`config.mk`:
```
export PLATFORM = ihp-sg13g2
export DESIGN_NAME = spi_master_tx
export DESIGN_NICKNAME = d
export VERILOG_FILES = /design/src/rtl/spi_master_tx_pkg.sv /design/src/rtl/spi_master_tx_clk_div.sv /design/src/rtl/spi_master_tx.sv
export SDC_FILE = /design/constraint.sdc
export NUM_CORES = 1
export LEC_CHECK = 0
export BUFFER_PORTS_ARGS = -buffer_cell sg13g2_buf_2
export CORE_ASPECT_RATIO = 1.2
export CORE_MARGIN = 22
export CORE_UTILIZATION = 51
export CTS_CLUSTER_DIAMETER = 150
export DETAILED_ROUTE_END_ITERATION = 10
export MAX_ROUTING_LAYER = Metal4
export PLACE_DENSITY = 0.74
export REMOVE_ABC_BUFFERS = 1
export SLEW_MARGIN = 20
export SYNTH_ARGS = -nofsm -noshare
export SYNTH_HDL_FRONTEND = slang
export SYNTH_SLANG_ARGS = --single-unit
```
`constraint.sdc`:
```
create_clock -name clk -period 1.39 [get_ports clk]
set_input_delay 0.278 -clock clk [delete_from_list [all_inputs] [get_ports clk]]
set_output_delay 0.278 -clock clk [all_outputs]
set_load 0.01 [all_outputs]
```
`src/rtl/spi_master_tx_pkg.sv`:
```
// Shared types and defaults for the mode-0 SPI master transmitter.
package spi_master_tx_pkg;

  typedef enum logic [2:0] {
    ST_IDLE  = 3'd0,
    ST_SETUP = 3'd1,
    ST_HIGH  = 3'd2,
    ST_LOW   = 3'd3,
    ST_GAP   = 3'd4
  } state_e;

  localparam logic CPOL = 1'b0;
  localparam logic CPHA = 1'b0;

  localparam int DEFAULT_CLK_DIV = 4;
  localparam int DEFAULT_DATA_W  = 8;
  localparam int DEFAULT_CS_GAP  = 1;

  // Counter width that stays legal when the count range collapses to a single value.
  function automatic int cnt_width(input int n);
    return (n > 1) ? $clog2(n) : 1;
  endfunction

endpackage

```
`src/rtl/spi_master_tx_clk_div.sv`:
```
// Half-period divider for the SPI master: counts 0..DIV-1 and flags the last cycle.
module spi_clk_div
  import spi_master_tx_pkg::*;
#(
  parameter int DIV = DEFAULT_CLK_DIV
) (
  input  logic clk,
  input  logic rst,
  input  logic en_i,
  input  logic clr_i,
  output logic tick_o
);

  localparam int            CW   = cnt_width(DIV);
  localparam logic [CW-1:0] LAST = CW'(DIV - 1);

  logic [CW-1:0] cnt_q;
  logic [CW-1:0] cnt_d;

  // Next count: clear wins over enable, wrap on the last cycle.
  always_comb begin
    cnt_d = cnt_q;
    if (clr_i) begin
      cnt_d = '0;
    end else if (en_i) begin
      if (cnt_q == LAST) begin
        cnt_d = '0;
      end else begin
        cnt_d = cnt_q + CW'(1);
      end
    end else begin
      cnt_d = cnt_q;
    end
  end

  // Count register.
  always_ff @(posedge clk or posedge rst) begin
    if (rst) begin
      cnt_q <= '0;
    end else begin
      cnt_q <= cnt_d;
    end
  end

  assign tick_o = en_i && !clr_i && (cnt_q == LAST);

endmodule

```
`src/rtl/spi_master_tx.sv`:
```
// Single-transfer SPI master, mode 0, MSB first, full duplex with registered pin outputs.
module spi_master_tx
  import spi_master_tx_pkg::*;
#(
  parameter int CLK_DIV = DEFAULT_CLK_DIV,
  parameter int DATA_W  = DEFAULT_DATA_W,
  parameter int CS_GAP  = DEFAULT_CS_GAP
) (
  input  logic              clk,
  input  logic              rst,
  input  logic              start,
  input  logic [DATA_W-1:0] tx_data,
  output logic              busy,
  output logic              done,
  output logic [DATA_W-1:0] rx_data,
  output logic              sclk,
  output logic              mosi,
  input  logic              miso,
  output logic              cs_n
);

  localparam int            BW       = cnt_width(DATA_W);
  localparam int            GW       = cnt_width(CS_GAP);
  localparam logic [BW-1:0] LAST_BIT = BW'(DATA_W - 1);
  localparam logic [GW-1:0] GAP_LAST = GW'(CS_GAP - 1);

  state_e            state_q,   state_d;
  logic [DATA_W-1:0] tx_sr_q,   tx_sr_d;
  logic [DATA_W-1:0] rx_sr_q,   rx_sr_d;
  logic [DATA_W-1:0] rx_data_q, rx_data_d;
  logic [BW-1:0]     bit_cnt_q, bit_cnt_d;
  logic [GW-1:0]     gap_cnt_q, gap_cnt_d;
  logic              sclk_q, sclk_d;
  logic              mosi_q, mosi_d;
  logic              cs_n_q, cs_n_d;
  logic              busy_q, busy_d;
  logic              done_q, done_d;
  logic              tick_s;
  logic              load_s;

  spi_clk_div #(.DIV(CLK_DIV)) u_div (
    .clk    (clk),
    .rst    (rst),
    .en_i   (state_q != ST_IDLE),
    .clr_i  (state_q == ST_IDLE),
    .tick_o (tick_s)
  );

  // A start is taken in IDLE, or on the closing tick of the gap so held starts run back to back.
  always_comb begin
    load_s = 1'b0;
    if (state_q == ST_IDLE) begin
      load_s = start;
    end else if ((state_q == ST_GAP) && tick_s && (gap_cnt_q == GAP_LAST)) begin
      load_s = start;
    end else begin
      load_s = 1'b0;
    end
  end

  // Next-state and next-output logic.
  always_comb begin
    state_d   = state_q;
    tx_sr_d   = tx_sr_q;
    rx_sr_d   = rx_sr_q;
    rx_data_d = rx_data_q;
    bit_cnt_d = bit_cnt_q;
    gap_cnt_d = gap_cnt_q;
    sclk_d    = sclk_q;
    mosi_d    = mosi_q;
    cs_n_d    = cs_n_q;
    busy_d    = busy_q;
    done_d    = 1'b0;

    case (state_q)
      ST_IDLE: begin
        busy_d = 1'b0;
      end
      ST_SETUP: begin
        if (tick_s) begin
          state_d = ST_HIGH;
          sclk_d  = 1'b1;
          rx_sr_d = {rx_sr_q[DATA_W-2:0], miso};
        end else begin
          sclk_d  = 1'b0;
        end
      end
      ST_HIGH: begin
        if (tick_s) begin
          state_d = ST_LOW;
          sclk_d  = 1'b0;
          if (bit_cnt_q != LAST_BIT) begin
            tx_sr_d = {tx_sr_q[DATA_W-2:0], 1'b0};
            mosi_d  = tx_sr_q[DATA_W-2];
          end else begin
            mosi_d  = mosi_q;
          end
        end else begin
          sclk_d  = 1'b1;
        end
      end
      ST_LOW: begin
        if (tick_s) begin
          if (bit_cnt_q != LAST_BIT) begin
            state_d   = ST_HIGH;
            sclk_d    = 1'b1;
            bit_cnt_d = bit_cnt_q + BW'(1);
            rx_sr_d   = {rx_sr_q[DATA_W-2:0], miso};
          end else begin
            state_d   = ST_GAP;
            rx_data_d = rx_sr_q;
            cs_n_d    = 1'b1;
            mosi_d    = 1'b0;
            done_d    = 1'b1;
            gap_cnt_d = '0;
          end
        end else begin
          sclk_d = 1'b0;
        end
      end
      ST_GAP: begin
        if (tick_s) begin
          if (gap_cnt_q == GAP_LAST) begin
            state_d = ST_IDLE;
            busy_d  = 1'b0;
          end else begin
            gap_cnt_d = gap_cnt_q + GW'(1);
          end
        end else begin
          cs_n_d = 1'b1;
        end
      end
      default: begin
        state_d = ST_IDLE;
        sclk_d  = CPOL;
        mosi_d  = 1'b0;
        cs_n_d  = 1'b1;
        busy_d  = 1'b0;
      end
    endcase

    if (load_s) begin
      state_d   = ST_SETUP;
      tx_sr_d   = tx_data;
      rx_sr_d   = '0;
      bit_cnt_d = '0;
      mosi_d    = tx_data[DATA_W-1];
      cs_n_d    = 1'b0;
      busy_d    = 1'b1;
      sclk_d    = CPOL;
    end else begin
      state_d   = state_d;
    end
  end

  // State and output registers.
  always_ff @(posedge clk or posedge rst) begin
    if (rst) begin
      state_q   <= ST_IDLE;
      tx_sr_q   <= '0;
      rx_sr_q   <= '0;
      rx_data_q <= '0;
      bit_cnt_q <= '0;
      gap_cnt_q <= '0;
      sclk_q    <= CPOL;
      mosi_q    <= 1'b0;
      cs_n_q    <= 1'b1;
      busy_q    <= 1'b0;
      done_q    <= 1'b0;
    end else begin
      state_q   <= state_d;
      tx_sr_q   <= tx_sr_d;
      rx_sr_q   <= rx_sr_d;
      rx_data_q <= rx_data_d;
      bit_cnt_q <= bit_cnt_d;
      gap_cnt_q <= gap_cnt_d;
      sclk_q    <= sclk_d;
      mosi_q    <= mosi_d;
      cs_n_q    <= cs_n_d;
      busy_q    <= busy_d;
      done_q    <= done_d;
    end
  end

  assign busy    = busy_q;
  assign done    = done_q;
  assign rx_data = rx_data_q;
  assign sclk    = sclk_q;
  assign mosi    = mosi_q;
  assign cs_n    = cs_n_q;

endmodule

```
==> impl_metrics.json, run 1 <==
{
  "ioPinCount": 25,
  "cts_tree": "built",
  "critPathKind": "reg2reg",
  "vias_per_cell": 6.27,
  "clkTransAtPathRegs_ns": 0.04,
  "syn_to_final_growth_pct": 12.5,
  "period_minus_slack_ns": 1.23,
  "cts.repair.resized": 0,
  "fp.dieW_um": 115,
  "vdd_drop_max_mv": 7.74,
  "post-route-period-util_pct": 88.4,
  "setup_viol": 0,
  "drv_fanout": 0,
  "outcome": "finished clean",
  "clock_latency_ns": 0.23,
  "initial_utilization_pct": 52.5,
  "drc_errors": 0,
  "required_ns": 1.48,
  "maxSlewHeadroom_pct": 90.5,
  "fp-row-count": 22,
  "clock_path_buffers": 2,
  "grt_pass1_vias": 1304,
  "fillers": 314,
  "cp-start-kind": "flip-flop",
  "cp_slowest_cell": "dfrbpq_1",
  "yosysWarnings": 1,
  "fin_nets": 213,
  "dp_hpwl_mm": 4.13,
  "grt_pass1_wl_mm": 8.46,
  "grt_max_degree": 9,
  "htree_levels": 3,
  "final_cells": 203,
  "placed_cells": 190,
  "synth_cell_type_count": 24,
  "die-area_sq_um": 14800,
  "regArea_sq_um": 1760,
  "n_antenna_cell": 0,
  "antenna_found_initial": 0,
  "io_buffers": 24,
  "hold_buffers": 0,
  "wl_mm": 5.32,
  "hold_violations": 0,
  "cap_violations": 0,
  "taps": 0,
  "endpoint_kind": "flip-flop",
  "slowest_delay_ns": 0.26,
  "ant_nets": 0,
  "critical_path_arrival_ns": 1.32,
  "mostFrequentLayoutCells": "dfrbpq_1, buf_2, mux2_1",
  "cellPowerDensity_nw_per_um2": 943,
  "globalplace.congestion": 0.554,
  "drtPass1Iterations": 4,
  "final_common_cell": "dfrbpq_1",
  "maxClockFrequency_mhz": 814,
  "path_cells": "nand3_1 > a21o_1 > o21ai_1 > buf_2 > buf_2 > nand3_1 > o21ai_1",
  "tightest_slew_ns": 0.237,
  "cts_setup_buffers": 0,
  "syn-cell-area_sq_um": 3080,
  "layout-drive-gt1-share_pct": 18.7,
  "multiInputGateArea_sq_um": 1110,
  "coreArea_sq_um": 5870,
  "crit_fanout": 8,
  "avgSynthCellArea_sq_um": 19.9,
  "wire_per_inst_um": 26.2,
  "rsz0062_at_grt": "false",
  "cts_sinks": 36,
  "place_area_sq_um": 3310,
  "yosysSeqAreaShare_pct": 57.2,
  "grt_usage_pct": 7.69,
  "finalMaxSlewViolations": 0,
  "drt_iter0_markers": 86,
  "num_vias": 1272,
  "power_leakage_uw": 0.167,
  "setup_slack_ns": 0.162,
  "fin_worst_skew_ns": 0.0101,
  "root_buffer": "buf_4",
  "gr-total-overflow": 0,
  "postLayoutCellArea_sq_um": 3470,
  "synth_cells": 155,
  "ys_seq_elements": 36,
  "die-height_um": 129,
  "hp-class": "in2reg",
  "regToRegSetupSlack_ns": 0.16,
  "cts_made_buffers": 9,
  "place_ws_ns": 0.103
}
-- registers in the layout, indices dropped and copies added, names as in the netlist --
register,flops
rx_data,8
mosi,1
u_div.cnt_q,2
busy,1
tx_sr_q,7
sclk,1
cs_n,1
state_q,3
bit_cnt_q,3
rx_sr_q,8
done,1
-- where the power goes --
| group | switching (uW) | internal [uW] |
|---|---|---|
| combinational | 372 | 378 |
| sequential | 170 | 1860 |
| clock | 240 | 246 |
-- Yosys cell counts, drive strengths merged --
| cell | instances | area [sq um] |
|---|---|---|
| inv | 13 | 70.8 |
| and4 | 1 | 14.5 |
| and3 | 2 | 25.4 |
| a21oi | 7 | 63.5 |
| a221oi | 1 | 14.5 |
| a21o | 5 | 63.5 |
| nand2 | 9 | 65.3 |
| buf | 9 | 134 |
| dfrbpq | 36 | 1760 |
| nand3 | 16 | 145 |
| a22oi | 1 | 10.8 |
| mux2 | 22 | 399 |
| xnor2 | 2 | 29.0 |
| o21ai | 13 | 118 |
| nor2 | 7 | 54.4 |
| nor3 | 3 | 27.2 |
| nand2b | 5 | 45.4 |
| nor2b | 2 | 21.8 |
| xor2 | 1 | 14.5 |
-- routing by layer --
layer   track usage [%]  part of all wire, %  wire, um  up-vias
Metal1                -                    -         -      656
Metal3             7.40                   39      2080       53
Metal4                0                  5.2       275        0
Metal5                -                    0         0        -
Metal2             15.8                   56      2960      563
-- layout make-up --
cell class | instances | area share (%)
sequential | 36 | 50.9
multi-input combinational | 97 | 32.1
timing repair buffer | 44 | 10.6
clock buffer | 9 | 3.77
inverter | 13 | 2.04
clock inverter | 4 | 0.628
-- stage by stage --
stage | total power [uW] | utilization, % | TNS [ns] | hold slack [ns]
after floorplan | 2520 | - | -1.33 | 0.270
after global placement | 2730 | 56.5 | 0 | 0.286
after detailed placement | 2800 | 56.5 | 0 | 0.292
after CTS | 3290 | 59.1 | 0 | 0.216
after global routing | 3430 | 59.1 | 0 | 0.218
final | 3270 | 59.1 | 0 | 0.225
-- critical path, delay by kind of cell, from the launching register on --
family,cells,cell delay [ns]
flops,1,0.26
buf+inv,2,0.27
simple gates,2,0.27
compound gates,3,0.31
-- cells by family after synthesis --
group / count (synthesis) / synth area share [%]
AOI/OAI and AO/OA: 27 / 8.77
xor gates and xnor gates: 3 / 1.41
buffers and inverters: 22 / 6.65
DFF: 36 / 57.2
muxes: 22 / 13.0
and+or+nand+nor: 45 / 13.0
-- worst paths after layout --
check,startpoint,endpoint,cells past startpoint
min in group asynchronous,rst,rx_sr_q[4],2
worst max register to register,state_q[0],rx_sr_q[2],7
max in group asynchronous,rst,tx_sr_q[0],4
worst min-delay path,miso,rx_sr_q[0],3
worst min register to register,rx_sr_q[2],rx_sr_q[3],2
worst max-delay path,state_q[0],rx_sr_q[2],7
(Power assumes the default switching activity.)
==> run 2: changes to the inputs <==
- CORE_MARGIN: 22 -> not set
==> run 2 against run 1 <==
Compared with the run above: largest power group unchanged; largest cell class unchanged; critical path depth unchanged; sequential cell count did not move; core utilization barely moved; via count decreased by 0.94%.
==> impl_metrics.json, run 2 (synthesized netlist as in run 1, its figures left out) <==
{
  "grt_usage_pct": 8.20,
  "setup_slack_ns": 0.135,
  "place_ws_ns": 0.109,
  "hold_buffers": 0,
  "grt_max_degree": 9,
  "cts_setup_buffers": 0,
  "drtPass1Iterations": 4,
  "report.power.total_uw": 3260,
  "required_ns": 1.49,
  "hp-class": "in2reg",
  "htree_levels": 3,
  "route.layer.metal2.wl_mm": 2.97,
  "fp-row-count": 22,
  "maxSlewHeadroom_pct": 90.9,
  "fp.dieW_um": 106,
  "drt_iter0_markers": 41,
  "gr-total-overflow": 0,
  "fin_nets": 213,
  "initial_utilization_pct": 52.5,
  "rsz0062_at_grt": "false",
  "n_antenna_cell": 0,
  "path_cells": "nand3_1 > a21o_1 > o21ai_1 > buf_2 > buf_2 > nand3_1 > o21ai_1",
  "num_vias": 1260,
  "fillers": 307,
  "cts_tree": "built",
  "maxClockFrequency_mhz": 797,
  "io_buffers": 24,
  "multiInputGateArea_sq_um": 1110,
  "period_minus_slack_ns": 1.25,
  "wl_mm": 5.02,
  "clock_latency_ns": 0.23,
  "cts_sinks": 36,
  "post-route-period-util_pct": 90.3,
  "regArea_sq_um": 1760,
  "tightest_slew_ns": 0.229,
  "ioPinCount": 25,
  "critPathKind": "reg2reg",
  "cellPowerDensity_nw_per_um2": 941,
  "setup_viol": 0,
  "endpoint_kind": "flip-flop",
  "syn_to_final_growth_pct": 12.5,
  "root_buffer": "buf_4",
  "drc_errors": 0,
  "taps": 0,
  "routed-wl-metal3_mm": 1.91,
  "clkTransAtPathRegs_ns": 0.04,
  "routed-wl-metal4_um": 142,
  "coreArea_sq_um": 5870,
  "wire_per_inst_um": 24.7,
  "placed_cells": 190,
  "globalplace.congestion": 0.569,
  "drv_fanout": 0,
  "die-height_um": 120,
  "cts_made_buffers": 9,
  "final_cells": 203,
  "ant_nets": 0,
  "mostFrequentLayoutCells": "dfrbpq_1, buf_2, mux2_1",
  "slowest_delay_ns": 0.25,
  "outcome": "finished clean",
  "fin_tns_setup_ns": 0,
  "grt_pass1_wl_mm": 7.91,
  "critical_path_arrival_ns": 1.35,
  "cts.repair.resized": 0,
  "fin_worst_skew_ns": 0.0101,
  "antenna_found_initial": 0,
  "power_leakage_uw": 0.169,
  "cap_violations": 0,
  "final_common_cell": "dfrbpq_1",
  "hold_violations": 0,
  "cp-start-kind": "flip-flop",
  "clock_path_buffers": 2,
  "cp_slowest_cell": "dfrbpq_1",
  "finalMaxSlewViolations": 0,
  "vias_per_cell": 6.21,
  "layout-drive-gt1-share_pct": 18.2,
  "crit_fanout": 8,
  "vdd_drop_max_mv": 5.33,
  "die-area_sq_um": 12700,
  "grt_pass1_vias": 1236,
  "dp_hpwl_mm": 3.90
}
run 2: cell types whose count changed in the layout (fill, tap and decap cells not counted):
cell / change
buf_1: +1
buf_2: -1
run 2: area by class of cell:
type	instances	share of cell area, %
flip-flops and latches	36	50.9
multi-input cells	97	32.1
repair buffers	44	10.6
clock buffers	9	3.77
inverters	13	2.04
clock inverters	4	0.628
run 2: per-layer routing:
metal	part of all wire [%]	GRT usage (%)
Metal4	2.8	0
Metal5	0	-
Metal3	38	7.94
Metal2	59	16.7
run 2: critical path, delay by kind of cell (launching register included):
kind	cells	cell delay, ns
AND/OR/NAND/NOR	2	0.26
flip-flops	1	0.25
AO/OA/AOI/OAI	3	0.33
buffers and inverters	2	0.29
run 2: stage by stage:
stage	utilization, %	instance area (sq um)	hold WS, ns
detailed placement	56.5	3310	0.289
finish	59.1	3470	0.222
floorplan	-	2950	0.270
CTS	59.1	3470	0.217
global placement	56.5	3310	0.286
global route	59.1	3470	0.213
run 2: path summary, 6_finish.rpt:
check / from / cells past startpoint / slack (ns) / to
worst max-delay path: u_div.cnt_q[0] / 7 / 0.14 / rx_sr_q[3]
worst min-delay path: miso / 3 / 0.22 / rx_sr_q[0]
worst max register to register: u_div.cnt_q[0] / 7 / 0.14 / rx_sr_q[3]
worst min register to register: rx_sr_q[0] / 2 / 0.30 / rx_sr_q[1]
max in group asynchronous: rst / 3 / 0.69 / rx_data[1]
min in group asynchronous: rst / 2 / 0.40 / state_q[0]
run 2: power by group:
| group | internal (uW) | total, uW | switching [uW] |
|---|---|---|---|
| combinational | 378 | 739 | 361 |
| sequential | 1860 | 2030 | 167 |
| clock | 246 | 489 | 244 |
==> run 3: changes to the inputs <==
- CORE_ASPECT_RATIO: 1.2 -> not set
- RECOVER_POWER: not set -> 25
==> run 3 against run 2 <==
Compared with the run above: combinational power rose by 1%; count of clock-buffer cells in the layout did not move; design area rose by 0.26%; critical path depth fell by 1; maximum frequency rose by 0.44%; sequential power barely moved; global-route usage fell by 0.22 points; via count fell by 6.5%; sequential cell count did not move; core utilization rose by 0.41 points; highest routed layer unchanged.
==> impl_metrics.json, run 3 (synthesized netlist as in run 1, its figures left out) <==
{
  "outcome": "finished clean",
  "worstHoldStart": "miso",
  "power_leakage_uw": 0.168,
  "initial_utilization_pct": 52.7,
  "multiInputGateArea_sq_um": 1110,
  "place_area_sq_um": 3340,
  "num_vias": 1178,
  "fin_nets": 211,
  "p_seq_share_pct": 62.0,
  "cts_made_buffers": 9,
  "grt_pass1_vias": 1257,
  "wl_mm": 4.77,
  "die-area_sq_um": 12700,
  "cts_tree": "built",
  "cts.repair.resized": 0,
  "switching_share_pct": 23.4,
  "comb_power_share_pct": 23.1,
  "coreArea_sq_um": 5840,
  "cts_sinks": 36,
  "dp_hpwl_mm": 3.60,
  "hp-class": "in2reg",
  "regArea_sq_um": 1760,
  "crit_path_start": "state_q[0]",
  "finalMaxSlewViolations": 0,
  "final_common_cell": "dfrbpq_1",
  "period_minus_slack_ns": 1.25,
  "report.power.total_uw": 3250,
  "cellPowerDensity_nw_per_um2": 935,
  "root_buffer": "buf_4",
  "htree_levels": 3,
  "clock_path_buffers": 2,
  "clock_latency_ns": 0.22,
  "intPower_uw": 2490,
  "gr-total-overflow": 0,
  "fin_worst_skew_ns": 0.00613,
  "setup_viol": 0,
  "syn_to_final_growth_pct": 12.8,
  "maxClockFrequency_mhz": 801,
  "drc_errors": 0,
  "clkTransAtPathRegs_ns": 0.04,
  "mostFrequentLayoutCells": "dfrbpq_1, buf_2, mux2_1",
  "endpoint_kind": "flip-flop",
  "maxSlewHeadroom_pct": 87.2,
  "drv_fanout": 0,
  "critical_path_arrival_ns": 1.35,
  "ant_nets": 0,
  "ioPinCount": 25,
  "tightest_slew_ns": 0.320,
  "n_antenna_cell": 0,
  "grt_usage_pct": 7.98,
  "vdd_drop_max_mv": 7.70,
  "p_switching_uw": 759,
  "hold_buffers": 0,
  "cap_violations": 0,
  "io_buffers": 24,
  "reg2reg_from": "state_q[0]",
  "cts_setup_buffers": 0,
  "required_ns": 1.49,
  "die-height_um": 113,
  "vias_per_cell": 5.86,
  "layout-drive-gt1-share_pct": 19.4,
  "drt_iter0_markers": 193,
  "utilization_pct": 59.5,
  "hold_violations": 0,
  "grt_max_degree": 9,
  "taps": 0,
  "wire_per_inst_um": 23.8,
  "rsz0062_at_grt": "false",
  "fp-row-count": 20,
  "cp-start-kind": "flip-flop",
  "crit_fanout": 6,
  "p_clk_share_pct": 14.9,
  "place_ws_ns": 0.0831,
  "drtPass1Iterations": 4,
  "antenna_found_initial": 0,
  "setup_slack_ns": 0.141,
  "grt_pass1_wl_mm": 7.86,
  "globalplace.congestion": 0.578,
  "post-route-period-util_pct": 89.9,
  "fp.dieW_um": 113,
  "postLayoutCellArea_sq_um": 3470,
  "critPathKind": "reg2reg",
  "fillers": 294
}
==> run 3: cell count changes in the layout (fill, tap and decap cells not counted), sizes merged <==
cell,before,now
buf,53,51
==> run 3: final timing paths <==
| path | end | slack, ns | cells past startpoint |
|---|---|---|---|
| max | tx_sr_q[2] | 0.14 | 6 |
| min | rx_sr_q[0] | 0.22 | 3 |
| max reg2reg | tx_sr_q[2] | 0.14 | 6 |
| min reg2reg | rx_sr_q[2] | 0.30 | 2 |
| max in group asynchronous | tx_sr_q[2] | 0.50 | 4 |
| min in group asynchronous | sclk | 0.40 | 2 |
==> run 3: routing by layer <==
metal	wire length [um]	share of wire, %	up-vias	track usage, %
Metal3	2000	42	14	8.20
Metal1	-	-	651	-
Metal2	2700	57	513	15.7
Metal5	0	0	-	-
Metal4	74	1.6	0	0
==> run 3: area by class of cell <==
cell class	instances	area share (%)
Timing Repair Buffer	42	10.8
Multi-Input combinational cell	97	32.0
Sequential cell	36	50.8
Inverter	13	2.04
Clock buffer	9	3.76
Clock inverter	4	0.627
==> run 3: worst max-delay path, stage by stage (launching register included) <==
cell	delay, ns
dfrbpq_1	0.23
buf_1	0.16
nor2_1	0.07
a22oi_1	0.20
buf_4	0.20
mux2_1	0.17
mux2_1	0.11
==> run 3: metrics by stage <==
stage               TNS [ns]  hold slack [ns]  instances
floorplan              -1.33            0.270        146
global placement           0            0.287        188
detailed placement         0            0.293        188
CTS                        0            0.220        201
global route               0            0.220        201
finish                     0            0.223        201
==> run 3: power by group through the flow <==
stage,sequential (uW),combinational (uW),clock (uW)
3_5_place_dp,2030,753,0
2_1_floorplan,2020,504,0
6_report,2010,750,484
5_1_grt,2050,842,536
3_3_place_gp,2020,718,0
4_1_cts,2020,756,497
